### src/rtl/pipeline_hazard_ctrl.sv
// pipeline_hazard_ctrl
//
// Central stall/flush sequencer for the 5-stage pipeline. Arbitrates, in fixed
// priority, halt requests, multi-cycle data-memory waits, taken-branch flushes
// and load-use hazards, and drives the PC enable plus the enable/flush/bubble
// controls of the four pipeline registers. A saturating counter records stall
// cycles, and a sticky error halts the pipeline if memory never answers.
//
// Ports:
//   clk, rst                     clock, asynchronous active-high reset
//   id_rs1, id_rs2               source registers of the instruction in ID
//   id_uses_rs1, id_uses_rs2     ID instruction actually reads rs1 / rs2
//   ex_rd, ex_is_load            destination and load flag of the EX instruction
//   branch_taken                 branch resolved taken in EX
//   mem_req, mem_ready           MEM-stage access pending / completing this cycle
//   halt                         halt request
//   pc_en, pr1_en..pr4_en        PC and IF/ID, ID/EX, EX/MEM, MEM/WB load enables
//   pr1_flush                    IF/ID loads a NOP (qualified by pr1_en)
//   pr2_bubble                   ID/EX loads a NOP (qualified by pr2_en)
//   pr4_bubble                   MEM/WB loads a bubble, RF write off (qualified by pr4_en)
//   state                        0 RUN, 1 MEM_WAIT, 2 HALTED
//   stall_cnt                    saturating count of stalled cycles outside HALTED
//   mem_timeout_err              sticky memory-timeout flag
module pipeline_hazard_ctrl #(
    parameter int REG_ADDR_W  = 3,
    parameter int MEM_TIMEOUT = 64,
    parameter int CNT_W       = 16
) (
    input  logic                  clk,
    input  logic                  rst,
    input  logic [REG_ADDR_W-1:0] id_rs1,
    input  logic [REG_ADDR_W-1:0] id_rs2,
    input  logic                  id_uses_rs1,
    input  logic                  id_uses_rs2,
    input  logic [REG_ADDR_W-1:0] ex_rd,
    input  logic                  ex_is_load,
    input  logic                  branch_taken,
    input  logic                  mem_req,
    input  logic                  mem_ready,
    input  logic                  halt,
    output logic                  pc_en,
    output logic                  pr1_en,
    output logic                  pr2_en,
    output logic                  pr3_en,
    output logic                  pr4_en,
    output logic                  pr1_flush,
    output logic                  pr2_bubble,
    output logic                  pr4_bubble,
    output logic [1:0]            state,
    output logic [CNT_W-1:0]      stall_cnt,
    output logic                  mem_timeout_err
);

    localparam int WAIT_W = $clog2(MEM_TIMEOUT + 1);

    typedef enum logic [1:0] {
        ST_RUN      = 2'd0,
        ST_MEM_WAIT = 2'd1,
        ST_HALTED   = 2'd2
    } state_e;

    state_e              state_q, state_d;
    logic [WAIT_W-1:0]   wait_q, wait_d;
    logic [CNT_W-1:0]    stall_q;
    logic                err_q, err_d;

    logic lu_hazard;
    logic pc_en_c, pr1_en_c, pr2_en_c, pr3_en_c, pr4_en_c;
    logic pr1_flush_c, pr2_bubble_c, pr4_bubble_c;
    logic advance, freeze;

    // r0 is hardwired zero, so a load targeting it never creates a dependency.
    assign lu_hazard = ex_is_load && (ex_rd != '0) &&
                       ((id_uses_rs1 && (id_rs1 == ex_rd)) ||
                        (id_uses_rs2 && (id_rs2 == ex_rd)));

    // Next-state logic picks one of three output flavours: all-off (halt or
    // HALTED), freeze (memory outstanding: only MEM/WB moves, as a bubble) or
    // advance (normal flow, with branch flush beating the load-use stall).
    always_comb begin
        state_d = state_q;
        wait_d  = wait_q;
        err_d   = err_q;
        advance = 1'b0;
        freeze  = 1'b0;

        case (state_q)
            ST_RUN: begin
                if (halt) begin
                    state_d = ST_HALTED;
                end else if (mem_req && !mem_ready) begin
                    freeze  = 1'b1;
                    state_d = ST_MEM_WAIT;
                    wait_d  = WAIT_W'(1);
                end else begin
                    advance = 1'b1;
                end
            end
            ST_MEM_WAIT: begin
                if (halt) begin
                    state_d = ST_HALTED;
                end else if (mem_ready) begin
                    advance = 1'b1;
                    state_d = ST_RUN;
                    wait_d  = '0;
                end else begin
                    freeze = 1'b1;
                    if (wait_q == WAIT_W'(MEM_TIMEOUT)) begin
                        err_d   = 1'b1;
                        state_d = ST_HALTED;
                    end else begin
                        wait_d = wait_q + WAIT_W'(1);
                    end
                end
            end
            default: ;
        endcase
    end

    // Output decode from the chosen flavour; a branch held through a memory
    // wait only takes effect here, on the advancing cycle.
    always_comb begin
        pc_en_c      = 1'b0;
        pr1_en_c     = 1'b0;
        pr2_en_c     = 1'b0;
        pr3_en_c     = 1'b0;
        pr4_en_c     = 1'b0;
        pr1_flush_c  = 1'b0;
        pr2_bubble_c = 1'b0;
        pr4_bubble_c = 1'b0;

        if (freeze) begin
            pr4_en_c     = 1'b1;
            pr4_bubble_c = 1'b1;
        end else if (advance) begin
            pr2_en_c = 1'b1;
            pr3_en_c = 1'b1;
            pr4_en_c = 1'b1;
            if (branch_taken) begin
                pc_en_c      = 1'b1;
                pr1_en_c     = 1'b1;
                pr1_flush_c  = 1'b1;
                pr2_bubble_c = 1'b1;
            end else if (lu_hazard) begin
                pr2_bubble_c = 1'b1;
            end else begin
                pc_en_c  = 1'b1;
                pr1_en_c = 1'b1;
            end
        end
    end

    // Reset forces every control low immediately, independent of the clock.
    assign pc_en           = pc_en_c      && !rst;
    assign pr1_en          = pr1_en_c     && !rst;
    assign pr2_en          = pr2_en_c     && !rst;
    assign pr3_en          = pr3_en_c     && !rst;
    assign pr4_en          = pr4_en_c     && !rst;
    assign pr1_flush       = pr1_flush_c  && !rst;
    assign pr2_bubble      = pr2_bubble_c && !rst;
    assign pr4_bubble      = pr4_bubble_c && !rst;
    assign state           = state_q;
    assign stall_cnt       = stall_q;
    assign mem_timeout_err = err_q;

    // State, wait counter and sticky error; the stall counter saturates
    // instead of wrapping and ignores the HALTED state.
    always_ff @(posedge clk or posedge rst) begin
        if (rst) begin
            state_q <= ST_RUN;
            wait_q  <= '0;
            err_q   <= 1'b0;
            stall_q <= '0;
        end else begin
            state_q <= state_d;
            wait_q  <= wait_d;
            err_q   <= err_d;
            if (!pc_en_c && (state_q != ST_HALTED) && (stall_q != '1)) begin
                stall_q <= stall_q + CNT_W'(1);
            end
        end
    end

endmodule

### config.mk
export PLATFORM = asap7
export DESIGN_NAME = pipeline_hazard_ctrl
export DESIGN_NICKNAME = d
export VERILOG_FILES = /design/src/rtl/pipeline_hazard_ctrl.sv
export SDC_FILE = /design/constraint.sdc
export NUM_CORES = 1
export LEC_CHECK = 0
export BUFFER_PORTS_ARGS = -buffer_cell BUFx3_ASAP7_75t_R
export CORE_MARGIN = 1.2
export CORE_UTILIZATION = 58
export CORNER = TC
export DETAILED_ROUTE_END_ITERATION = 10
export GPL_ROUTABILITY_DRIVEN = 1
export HOLD_SLACK_MARGIN = 8.0
export PLACE_DENSITY = 0.86
export RECOVER_POWER = 25
export SLEW_MARGIN = 15
export SYNTH_ARGS = -nofsm -noshare
export SYNTH_HDL_FRONTEND = slang
export SYNTH_SLANG_ARGS = --single-unit
### constraint.sdc
# times in ps, capacitances in fF
create_clock -name clk -period 520 [get_ports clk]
set_input_delay 104 -clock clk [delete_from_list [all_inputs] [get_ports clk]]
set_output_delay 104 -clock clk [all_outputs]
set_load 10 [all_outputs]
### After elaboration in Yosys (flattened, before gate mapping)

Cells that the tools add are included.

* flip-flop bits (word level): 26
* input port bits: 18
* output and inout port bits: 27
* logic and storage cells: 80

* add/subtract/negate cells: 2
* equal/unequal tests: 12
* muxes and demuxes: 37
* bitwise operators: 2
* reduce and logical (&&, ||, !) cells: 23

Operator list (count)
* two-way mux 7 bit: 5
* two-way mux 1 bit: 23
* adder 16 x 1 -> 16 bit (second input constant): 1
* inequality test 16 bit (second input constant): 1
* case mux 7 bit (2 select lines): 1
* logical AND 1 bit: 13
* two-way mux 2 bit: 5
* inequality test 2 bit (second input constant): 4
* adder 7 x 1 -> 7 bit (second input constant): 1
* equality test 7 bit (second input constant): 1
* equality test 3 bit: 2
* inequality test 3 bit (second input constant): 2
* AND reduction 5 bit: 1
* inequality test 4 bit (second input constant): 1
* case mux 1 bit (2 select lines): 2
* case mux 2 bit (2 select lines): 1
* AND reduction 4 bit: 1
* logical NOT 1 bit: 3
* AND reduction 3 bit: 1
* nonzero test 3 bit: 1
* equality test 2 x 1 -> 1 bit (second input constant): 1
* logical NOT 2 bit: 1
* NOT 1 bit: 2
* nonzero test 2 bit: 1
* logical OR 1 bit: 1

### Longest topological paths before layout

Gate-level depths: netlist of the first run.

* depth after elaboration: 11
* gate-level depth with buffers: 7
* gate-level depth less buffers: 6

### Least setup slack after synthesis of the first run

OpenSTA, ideal clock, no wires.

* kind: input port to output port
* from: in rst
* to: out pr1_en
* arrival: 440.8 ps
* required time: 416.0 ps
* slack: -24.8 ps
* stages: 7
* path buffers: 2
* path through: INVx1 > AND3x1 > BUFx2 > AND2x2 > INVx1 > NOR2x1 > BUFx2

* cells in the longest elaborated chain, start to end: 2

Ends and longest elaborated chain
* start, declared: line 30 `input logic rst,`
* logical NOT 1 bit (no source line)
* logical AND 1 bit
* end, declared: line 42 `output logic pr1_en,`

Every way passes these cells.

### Worst setup path in the final report of the first run

* from: reg state_q[0] (netlist: state[0])
* to: out pc_en

* cells in the longest elaborated chain, start to end: 5
* elaborated cells between the ends (all ways): 7
* those cells by class: eq/ne: 1; mux: 4; reduce/logical: 2

Ends and longest elaborated chain
* start, declared: line 62 `state_e state_q, state_d;`
* start signal, assigned: line 175 `state_q <= state_d;`
* equality test 2 x 1 -> 1 bit or logical NOT 2 bit (tied branches): line 87 `case (state_q)`
* case mux 1 bit (2 select lines): line 87
* two-way mux 1 bit: line 135 `end else if (advance) begin`
* two-way mux 1 bit *: line 132 `if (freeze) begin`
* logical AND 1 bit *: line 154 `assign pc_en = pc_en_c && !rst;`
* end, declared: line 41 `output logic pc_en,`

Mark *: on every way between the ends. The rest lies on a longest branch, timed or not.

==> results of run 1 <==
==> synthesized netlist by cell type (all sizes together) <==
master / n
AND3: 14
BUF: 7
OR2: 3
OR3: 9
OA21: 4
NOR2: 10
NAND2: 5
NAND3: 1
OR4: 3
AO21: 5
OA211: 2
XOR2: 1
AND2: 6
OR5: 5
AND4: 6
OAI21: 3
XNOR2: 16
AOI21: 7
TIEHI: 1
DFFASRHQN: 26
INV: 32
==> worst max-delay path by stage <==
stage | to | slack [ps] | depth (start not counted)
4_1_cts | pr1_en | 140 | 5
3_3_place_gp | pr1_en | 152 | 6
5_1_grt | pr1_en | 131 | 5
6_report | pc_en | 142 | 5
3_5_place_dp | pr1_en | 147 | 6
2_1_floorplan | pr1_en | 22 | 7
==> worst reg2reg max path, stage delays in order (launching register included) <==
cell         delay, ps
DFFASRHQNx1         87
OR5x1               56
OR5x1               57
OR4x1               41
OA211x2             62
AND4x2              35
XNOR2x2             28
==> power breakdown <==
part	internal [mW]	switching [mW]
registers	0.0437	0
clock network	0.0124	0.0174
logic	0.00494	0.00516
==> metrics by stage <==
stage / instances / hold slack [ps] / instance area, um2 / total power [mW]
6_report: 277 / 57.71 / 29.00 / 0.08367
5_1_grt: 277 / 60.36 / 29.00 / 0.08585
4_1_cts: 277 / 57.32 / 29.04 / 0.08427
3_5_place_dp: 273 / 59.36 / 28.65 / 0.05557
3_3_place_gp: 273 / 58.26 / 28.65 / 0.05538
2_1_floorplan: 191 / 56.49 / 24.13 / 0.05125
==> cells in the final DEF, fill, tap and decap left out, drive strengths merged <==
| cell type | synthesis | layout |
|---|---|---|
| OA211 | 2 | 2 |
| NOR2 | 10 | 10 |
| AOI21 | 7 | 7 |
| OR5 | 5 | 5 |
| XNOR2 | 16 | 16 |
| NAND3 | 1 | 1 |
| TIEHI | 1 | 26 |
| OR3 | 9 | 9 |
| AND3 | 14 | 14 |
| INV | 32 | 32 |
| BUF | 7 | 49 |
| OR4 | 3 | 3 |
| OR2 | 3 | 3 |
| OAI21 | 3 | 3 |
| AND4 | 6 | 6 |
| OA21 | 4 | 4 |
| XOR2 | 1 | 1 |
| DFFASRHQN | 26 | 26 |
| NAND2 | 5 | 5 |
| AND2 | 6 | 6 |
| AO21 | 5 | 5 |
==> layer usage <==
metal	part of all wire	global-route usage
M5	0.096	0.04467
M2	0.34	0.1402
M4	0.063	0.01448
M6	0	0
M7	0	0
M3	0.50	0.1425
==> final cells by class <==
| class | instances | area (um2) | share of cell area |
|---|---|---|---|
| Multi-Input combinational cell | 100 | 10.99 | 0.3791 |
| Sequential cell | 26 | 9.856 | 0.3399 |
| Timing Repair Buffer | 45 | 3.907 | 0.1347 |
| Inverter | 32 | 1.429 | 0.04927 |
| Tap cell | 44 | 1.283 | 0.04424 |
| Tie cell | 26 | 1.137 | 0.03922 |
| Clock buffer | 4 | 0.3937 | 0.01357 |
==> cells by family after synthesis <==
kind of cell | after synthesis | share of synthesized area
buf+inv | 39 | 0.09246
other cells | 1 | 0.001900
simple gates | 62 | 0.2565
flops | 26 | 0.4281
xor+xnor | 17 | 0.1235
compound gates | 21 | 0.09753
==> sequential cells by signal, summed over array words and instances, names as in the netlist <==
name / count
state: 2
wait_q: 7
stall_cnt: 16
mem_timeout_err: 1
==> reports/qor.yml, run 1 <==
crit_arrival_ps: 274
critical_path.cell_chain: "AO21x1 -> AND2x2 -> INVx1 -> NOR2x1 -> BUFx3"
initial_core_util: 0.6241
max_freq_mhz: 2645
worstHoldStart: "stall_cnt[15]$_DFFE_PP0P_"
track_usage: 0.06981
reg2reg_from: "stall_cnt[8]$_DFFE_PP0P_"
layout.nets: 252
hold_path_end: "stall_cnt[15]$_DFFE_PP0P_"
grt_first_pass_wirelength_um: 702
vias: 1648
peakVddDrop_mv: 1.430
wl_m2_um: 141
routed_wl_um: 416
root_buffer: "BUFx2"
postCtsSetupBuffers: 0
io_pins: 45
tightest_slew_ps: 113.3
holdBufCountCts: 0
yosysWarningCount: 1
hold_class: "flop to flop"
cp_slowest_stage_delay_ps: 92
ys_ff_latch: 26
wl_m4_um: 26
outcome: "finished clean"
area_delta_synth_final_pct: 25.96
crit_type: "flop to primary output"
drive_above_1_share: 0.3433
place_hpwl_um: 345.9
wl_m3_um: 208
final_max_slew_viol_count: 0
fin_util: 0.7862
viasPerCell: 5.949
drt-wirelength-per-cell_um: 1.502
worstHoldPathCells: 1
dieArea_um2: 75.69
ant_nets: 0
rsz0062_at_grt: "no"
fin_crit_sh: 0.7271
first_global_vias: 1618
place_ws_ps: 147.5
tns_ps: 0
clk_latency_ps: 51
synth_top_area_share: 0.4281
place.gp.congestion: 0.4912
yosys.cell_types.count: 28
cts_tree: "built"
cts_buffers: 3
p_per_area_nw_per_um2: 2885
antenna-diode-count: 0
reg2reg_depth: 6
cts.sinks: 26
overflow: 0
crit_path_max_fanout: 6
num_rows: 22
cts.clk_slew.worst_paths_ps: 43
post-route-drc-count: 0
end_kind: "primary output"
required_ps: 416
worst_path_dominant_cell_family: "flip-flops"
drt_iter0_drc: 17
setup_ws_ps: 141.9
syn_area_um2: 23.02
crit_buf_inv: 2
clock_path_buffers: 2
setup-violations-final: 0
syn_avg_cell_area_um2: 0.1387
synth_top_cell_by_area: "DFFASRHQNx1"
period_minus_slack_ps: 378.1
grt_max_degree: 27
synth_cells: 166
timing.rr.end: "stall_cnt[10]$_DFFE_PP0P_"
drv_cap: 0
fin_skew_ps: 4.880
r2r_setup_slack_ps: 146
max_slew_margin: 0.6461
leakage_nw: 27.13
cts_max_level: 1
ys_seq_area_frac: 0.4281
synth_area_leaders: "DFFASRHQNx1 43%, XNOR2x1 6.1%, INVx1 5.7%"
dr.pass1.iters: 4
fill_cells: 185
die_h_um: 8.700
crit_start: "state[0]$_DFFE_PP0P_"
cpMaxStageDelayCell: "DFFASRHQNx1"
startpoint_type: "flop"
cts_resized: 0
die_x_um: 8.700
core_area_um2: 36.89
portBuffers: 44
finalHoldViolCount: 0
Power figures use the tool's default switching activity.
==> run 2: changes to the inputs <==
--- a/config.mk
+++ b/config.mk
@@ -7,12 +7,12 @@
 export LEC_CHECK = 0
 export BUFFER_PORTS_ARGS = -buffer_cell BUFx3_ASAP7_75t_R
 export CORE_MARGIN = 1.2
-export CORE_UTILIZATION = 58
+export CORE_UTILIZATION = 54
 export CORNER = TC
 export DETAILED_ROUTE_END_ITERATION = 10
 export GPL_ROUTABILITY_DRIVEN = 1
 export HOLD_SLACK_MARGIN = 8.0
-export PLACE_DENSITY = 0.86
+export PLACE_DENSITY = 0.81
 export RECOVER_POWER = 25
 export SLEW_MARGIN = 15
 export SYNTH_ARGS = -nofsm -noshare
==> constraint.sdc (replaced) <==
# times in ps, capacitances in fF
create_clock -name clk -period 360 [get_ports clk]
set_input_delay 72 -clock clk [delete_from_list [all_inputs] [get_ports clk]]
set_output_delay 72 -clock clk [all_outputs]
set_load 10 [all_outputs]
==> run 2 against run 1 <==
Core utilization is 2.3 points lower. Clock power increased by 43%. Final cell count up 6.9%. Setup slack got worse by 130 ps. Combinational power up 47%. Clock-buffer cell count unchanged. Non-clock buffer count increased by 16. First-iteration DRC count is 29% higher. Critical endpoint is now stall_cnt[10]$_DFFE_PP0P_. Global-route usage about the same. Largest power group unchanged. Critical path depth is 1 higher. Via count increased by 4.4%.
==> reports/qor.yml, run 2 (synthesis gave the netlist of run 1 again) <==
outcome: "finished clean"
clk_latency_ps: 50
rsz0062_at_grt: "no"
setup-violations-final: 0
worstHoldPathCells: 3
timing.rr.end: "stall_cnt[10]$_DFFE_PP0P_"
root_buffer: "BUFx2"
cts_buffers: 3
worst_path_dominant_cell_family: "simple AND/OR/NAND/NOR gates"
core_area_um2: 40.24
fin_area_um2: 30.69
fin_crit_sh: 0.9638
io_pins: 45
end_kind: "flop"
clock_path_buffers: 2
finalHoldViolCount: 0
area_delta_synth_final_pct: 33.31
layout.nets: 269
critical_path.cell_chain: "OR5x1 -> OR5x1 -> OR4x1 -> OA211x2 -> AND4x2 -> XNOR2x2"
die_h_um: 8.929
viasPerCell: 5.811
cts_resized: 0
fin_skew_ps: 5.172
drt-wirelength-per-cell_um: 1.527
crit_arrival_ps: 382
drt_iter0_drc: 22
crit_buf_inv: 0
antenna-diode-count: 0
cp_slowest_stage_delay_ps: 68
post-route-drc-count: 0
track_usage: 0.06995
tns_ps: 0
portBuffers: 44
initial_core_util: 0.5721
routed_wl_um: 452
place_hpwl_um: 363.4
drv_cap: 0
period_minus_slack_ps: 347.0
peakVddDrop_mv: 1.781
cpMaxStageDelayCell: "DFFASRHQNx1"
holdBufCountCts: 0
worstHoldStart: "mem_ready"
cts_max_level: 1
largest_reg_flops: 16
die_x_um: 8.929
reg2reg_from: "stall_cnt[4]$_DFFE_PP0P_"
p_total_mw: 0.1207
layout.cells.most_common_list: "59 x BUFx3, 30 x INVx1, 26 x DFFASRHQNx1, 26 x TIEHIx1, 11 x AND3x1"
cts.sinks: 26
hold_class: "input port to flop"
vias: 1720
dr.pass1.iters: 2
overflow: 0
num_rows: 23
drive_above_1_share: 0.3920
p_per_area_nw_per_um2: 3934
leakage_nw: 30.79
required_ps: 395
first_global_vias: 1692
max_slew_margin: 0.6382
grt_max_degree: 27
placed_cell_area_um2: 29.73
crit_type: "flop to flop"
cts.clk_slew.worst_paths_ps: 43
cts_tree: "built"
fin_util: 0.7627
max_freq_mhz: 2882
tightest_slew_ps: 115.8
ant_nets: 0
cpMostUsedCell: "OR5x1"
dieArea_um2: 79.73
crit_path_max_fanout: 7
grt_first_pass_wirelength_um: 736
hold_path_end: "state[0]$_DFFE_PP0P_"
reg2reg_depth: 6
place.gp.congestion: 0.5000
layout_commonest_cell: "BUFx3"
final_max_slew_viol_count: 0
r2r_setup_slack_ps: 13
startpoint_type: "flop"
-- run 2: cell types whose count changed in the layout (fill, tap and decap cells not counted), sizes merged --
cell / change
OA211: +1
BUF: +16
-- run 2: metrics by stage --
step / hold slack, ps / cells / worst slack, ps
floorplan: 56.49 / 191 / 7.644
CTS: 42.82 / 289 / 1.001
detailed placement: 60.05 / 285 / 9.598
finish: 43.12 / 296 / 13.04
global placement: 58.63 / 285 / 14.32
global route: 43.12 / 296 / 5.751
-- run 2: area by class of cell --
| cell class | instances | area [um2] |
|---|---|---|
| multi-input cells | 101 | 11.23 |
| flip-flops and latches | 26 | 9.856 |
| fillers | 215 | 9.550 |
| repair buffers | 61 | 5.307 |
| inverters | 32 | 1.429 |
| well taps | 46 | 1.341 |
| tie cells | 26 | 1.137 |
| clock buffers | 4 | 0.3937 |
-- run 2: timing repair --
action | in CTS | in global routing
setup buffers | 0 | 6
setup endpoints to repair | 0 | 5
hold endpoints to repair | 0 | 0
-- run 2: worst max-delay path by stage --
stage / from / endpoint / slack (ps) / cells past startpoint
2_1_floorplan: rst / pr1_en / 8 / 7
3_3_place_gp: stall_cnt[11]$_DFFE_PP0P_ / stall_cnt[10]$_DFFE_PP0P_ / 14 / 6
3_5_place_dp: stall_cnt[11]$_DFFE_PP0P_ / stall_cnt[10]$_DFFE_PP0P_ / 10 / 6
4_1_cts: stall_cnt[4]$_DFFE_PP0P_ / stall_cnt[10]$_DFFE_PP0P_ / 1 / 6
5_1_grt: state[1]$_DFFE_PP0P_ / pr1_en / 6 / 5
6_report: stall_cnt[4]$_DFFE_PP0P_ / stall_cnt[10]$_DFFE_PP0P_ / 13 / 6
-- run 2: metal layers --
metal | GRT usage | wire length, um | up-vias
M7 | 0 | 0 | -
M6 | 0 | 0 | 0
M5 | 0.02173 | 23 | 0
M4 | 0.02294 | 45 | 28
M3 | 0.1529 | 238 | 98
M2 | 0.1422 | 145 | 920
M1 | - | - | 674
-- run 2: power breakdown --
| group | total (mW) | leakage (nW) | switching, mW | internal, mW |
|---|---|---|---|---|
| clock network | 0.0429 | 0.443 | 0.0249 | 0.0180 |
| registers | 0.0631 | 4.81 | 0 | 0.0631 |
| logic | 0.0148 | 25.5 | 0.00752 | 0.00724 |
| total | 0.121 | 30.8 | 0.0324 | 0.0883 |
-- run 2: worst register-to-register path, stage delays in order (launching register included) --
cell	delay, ps
DFFASRHQNx1	68
OR5x1	58
OR5x1	58
OR4x1	43
OA211x2	51
AND4x2	27
XNOR2x2	27
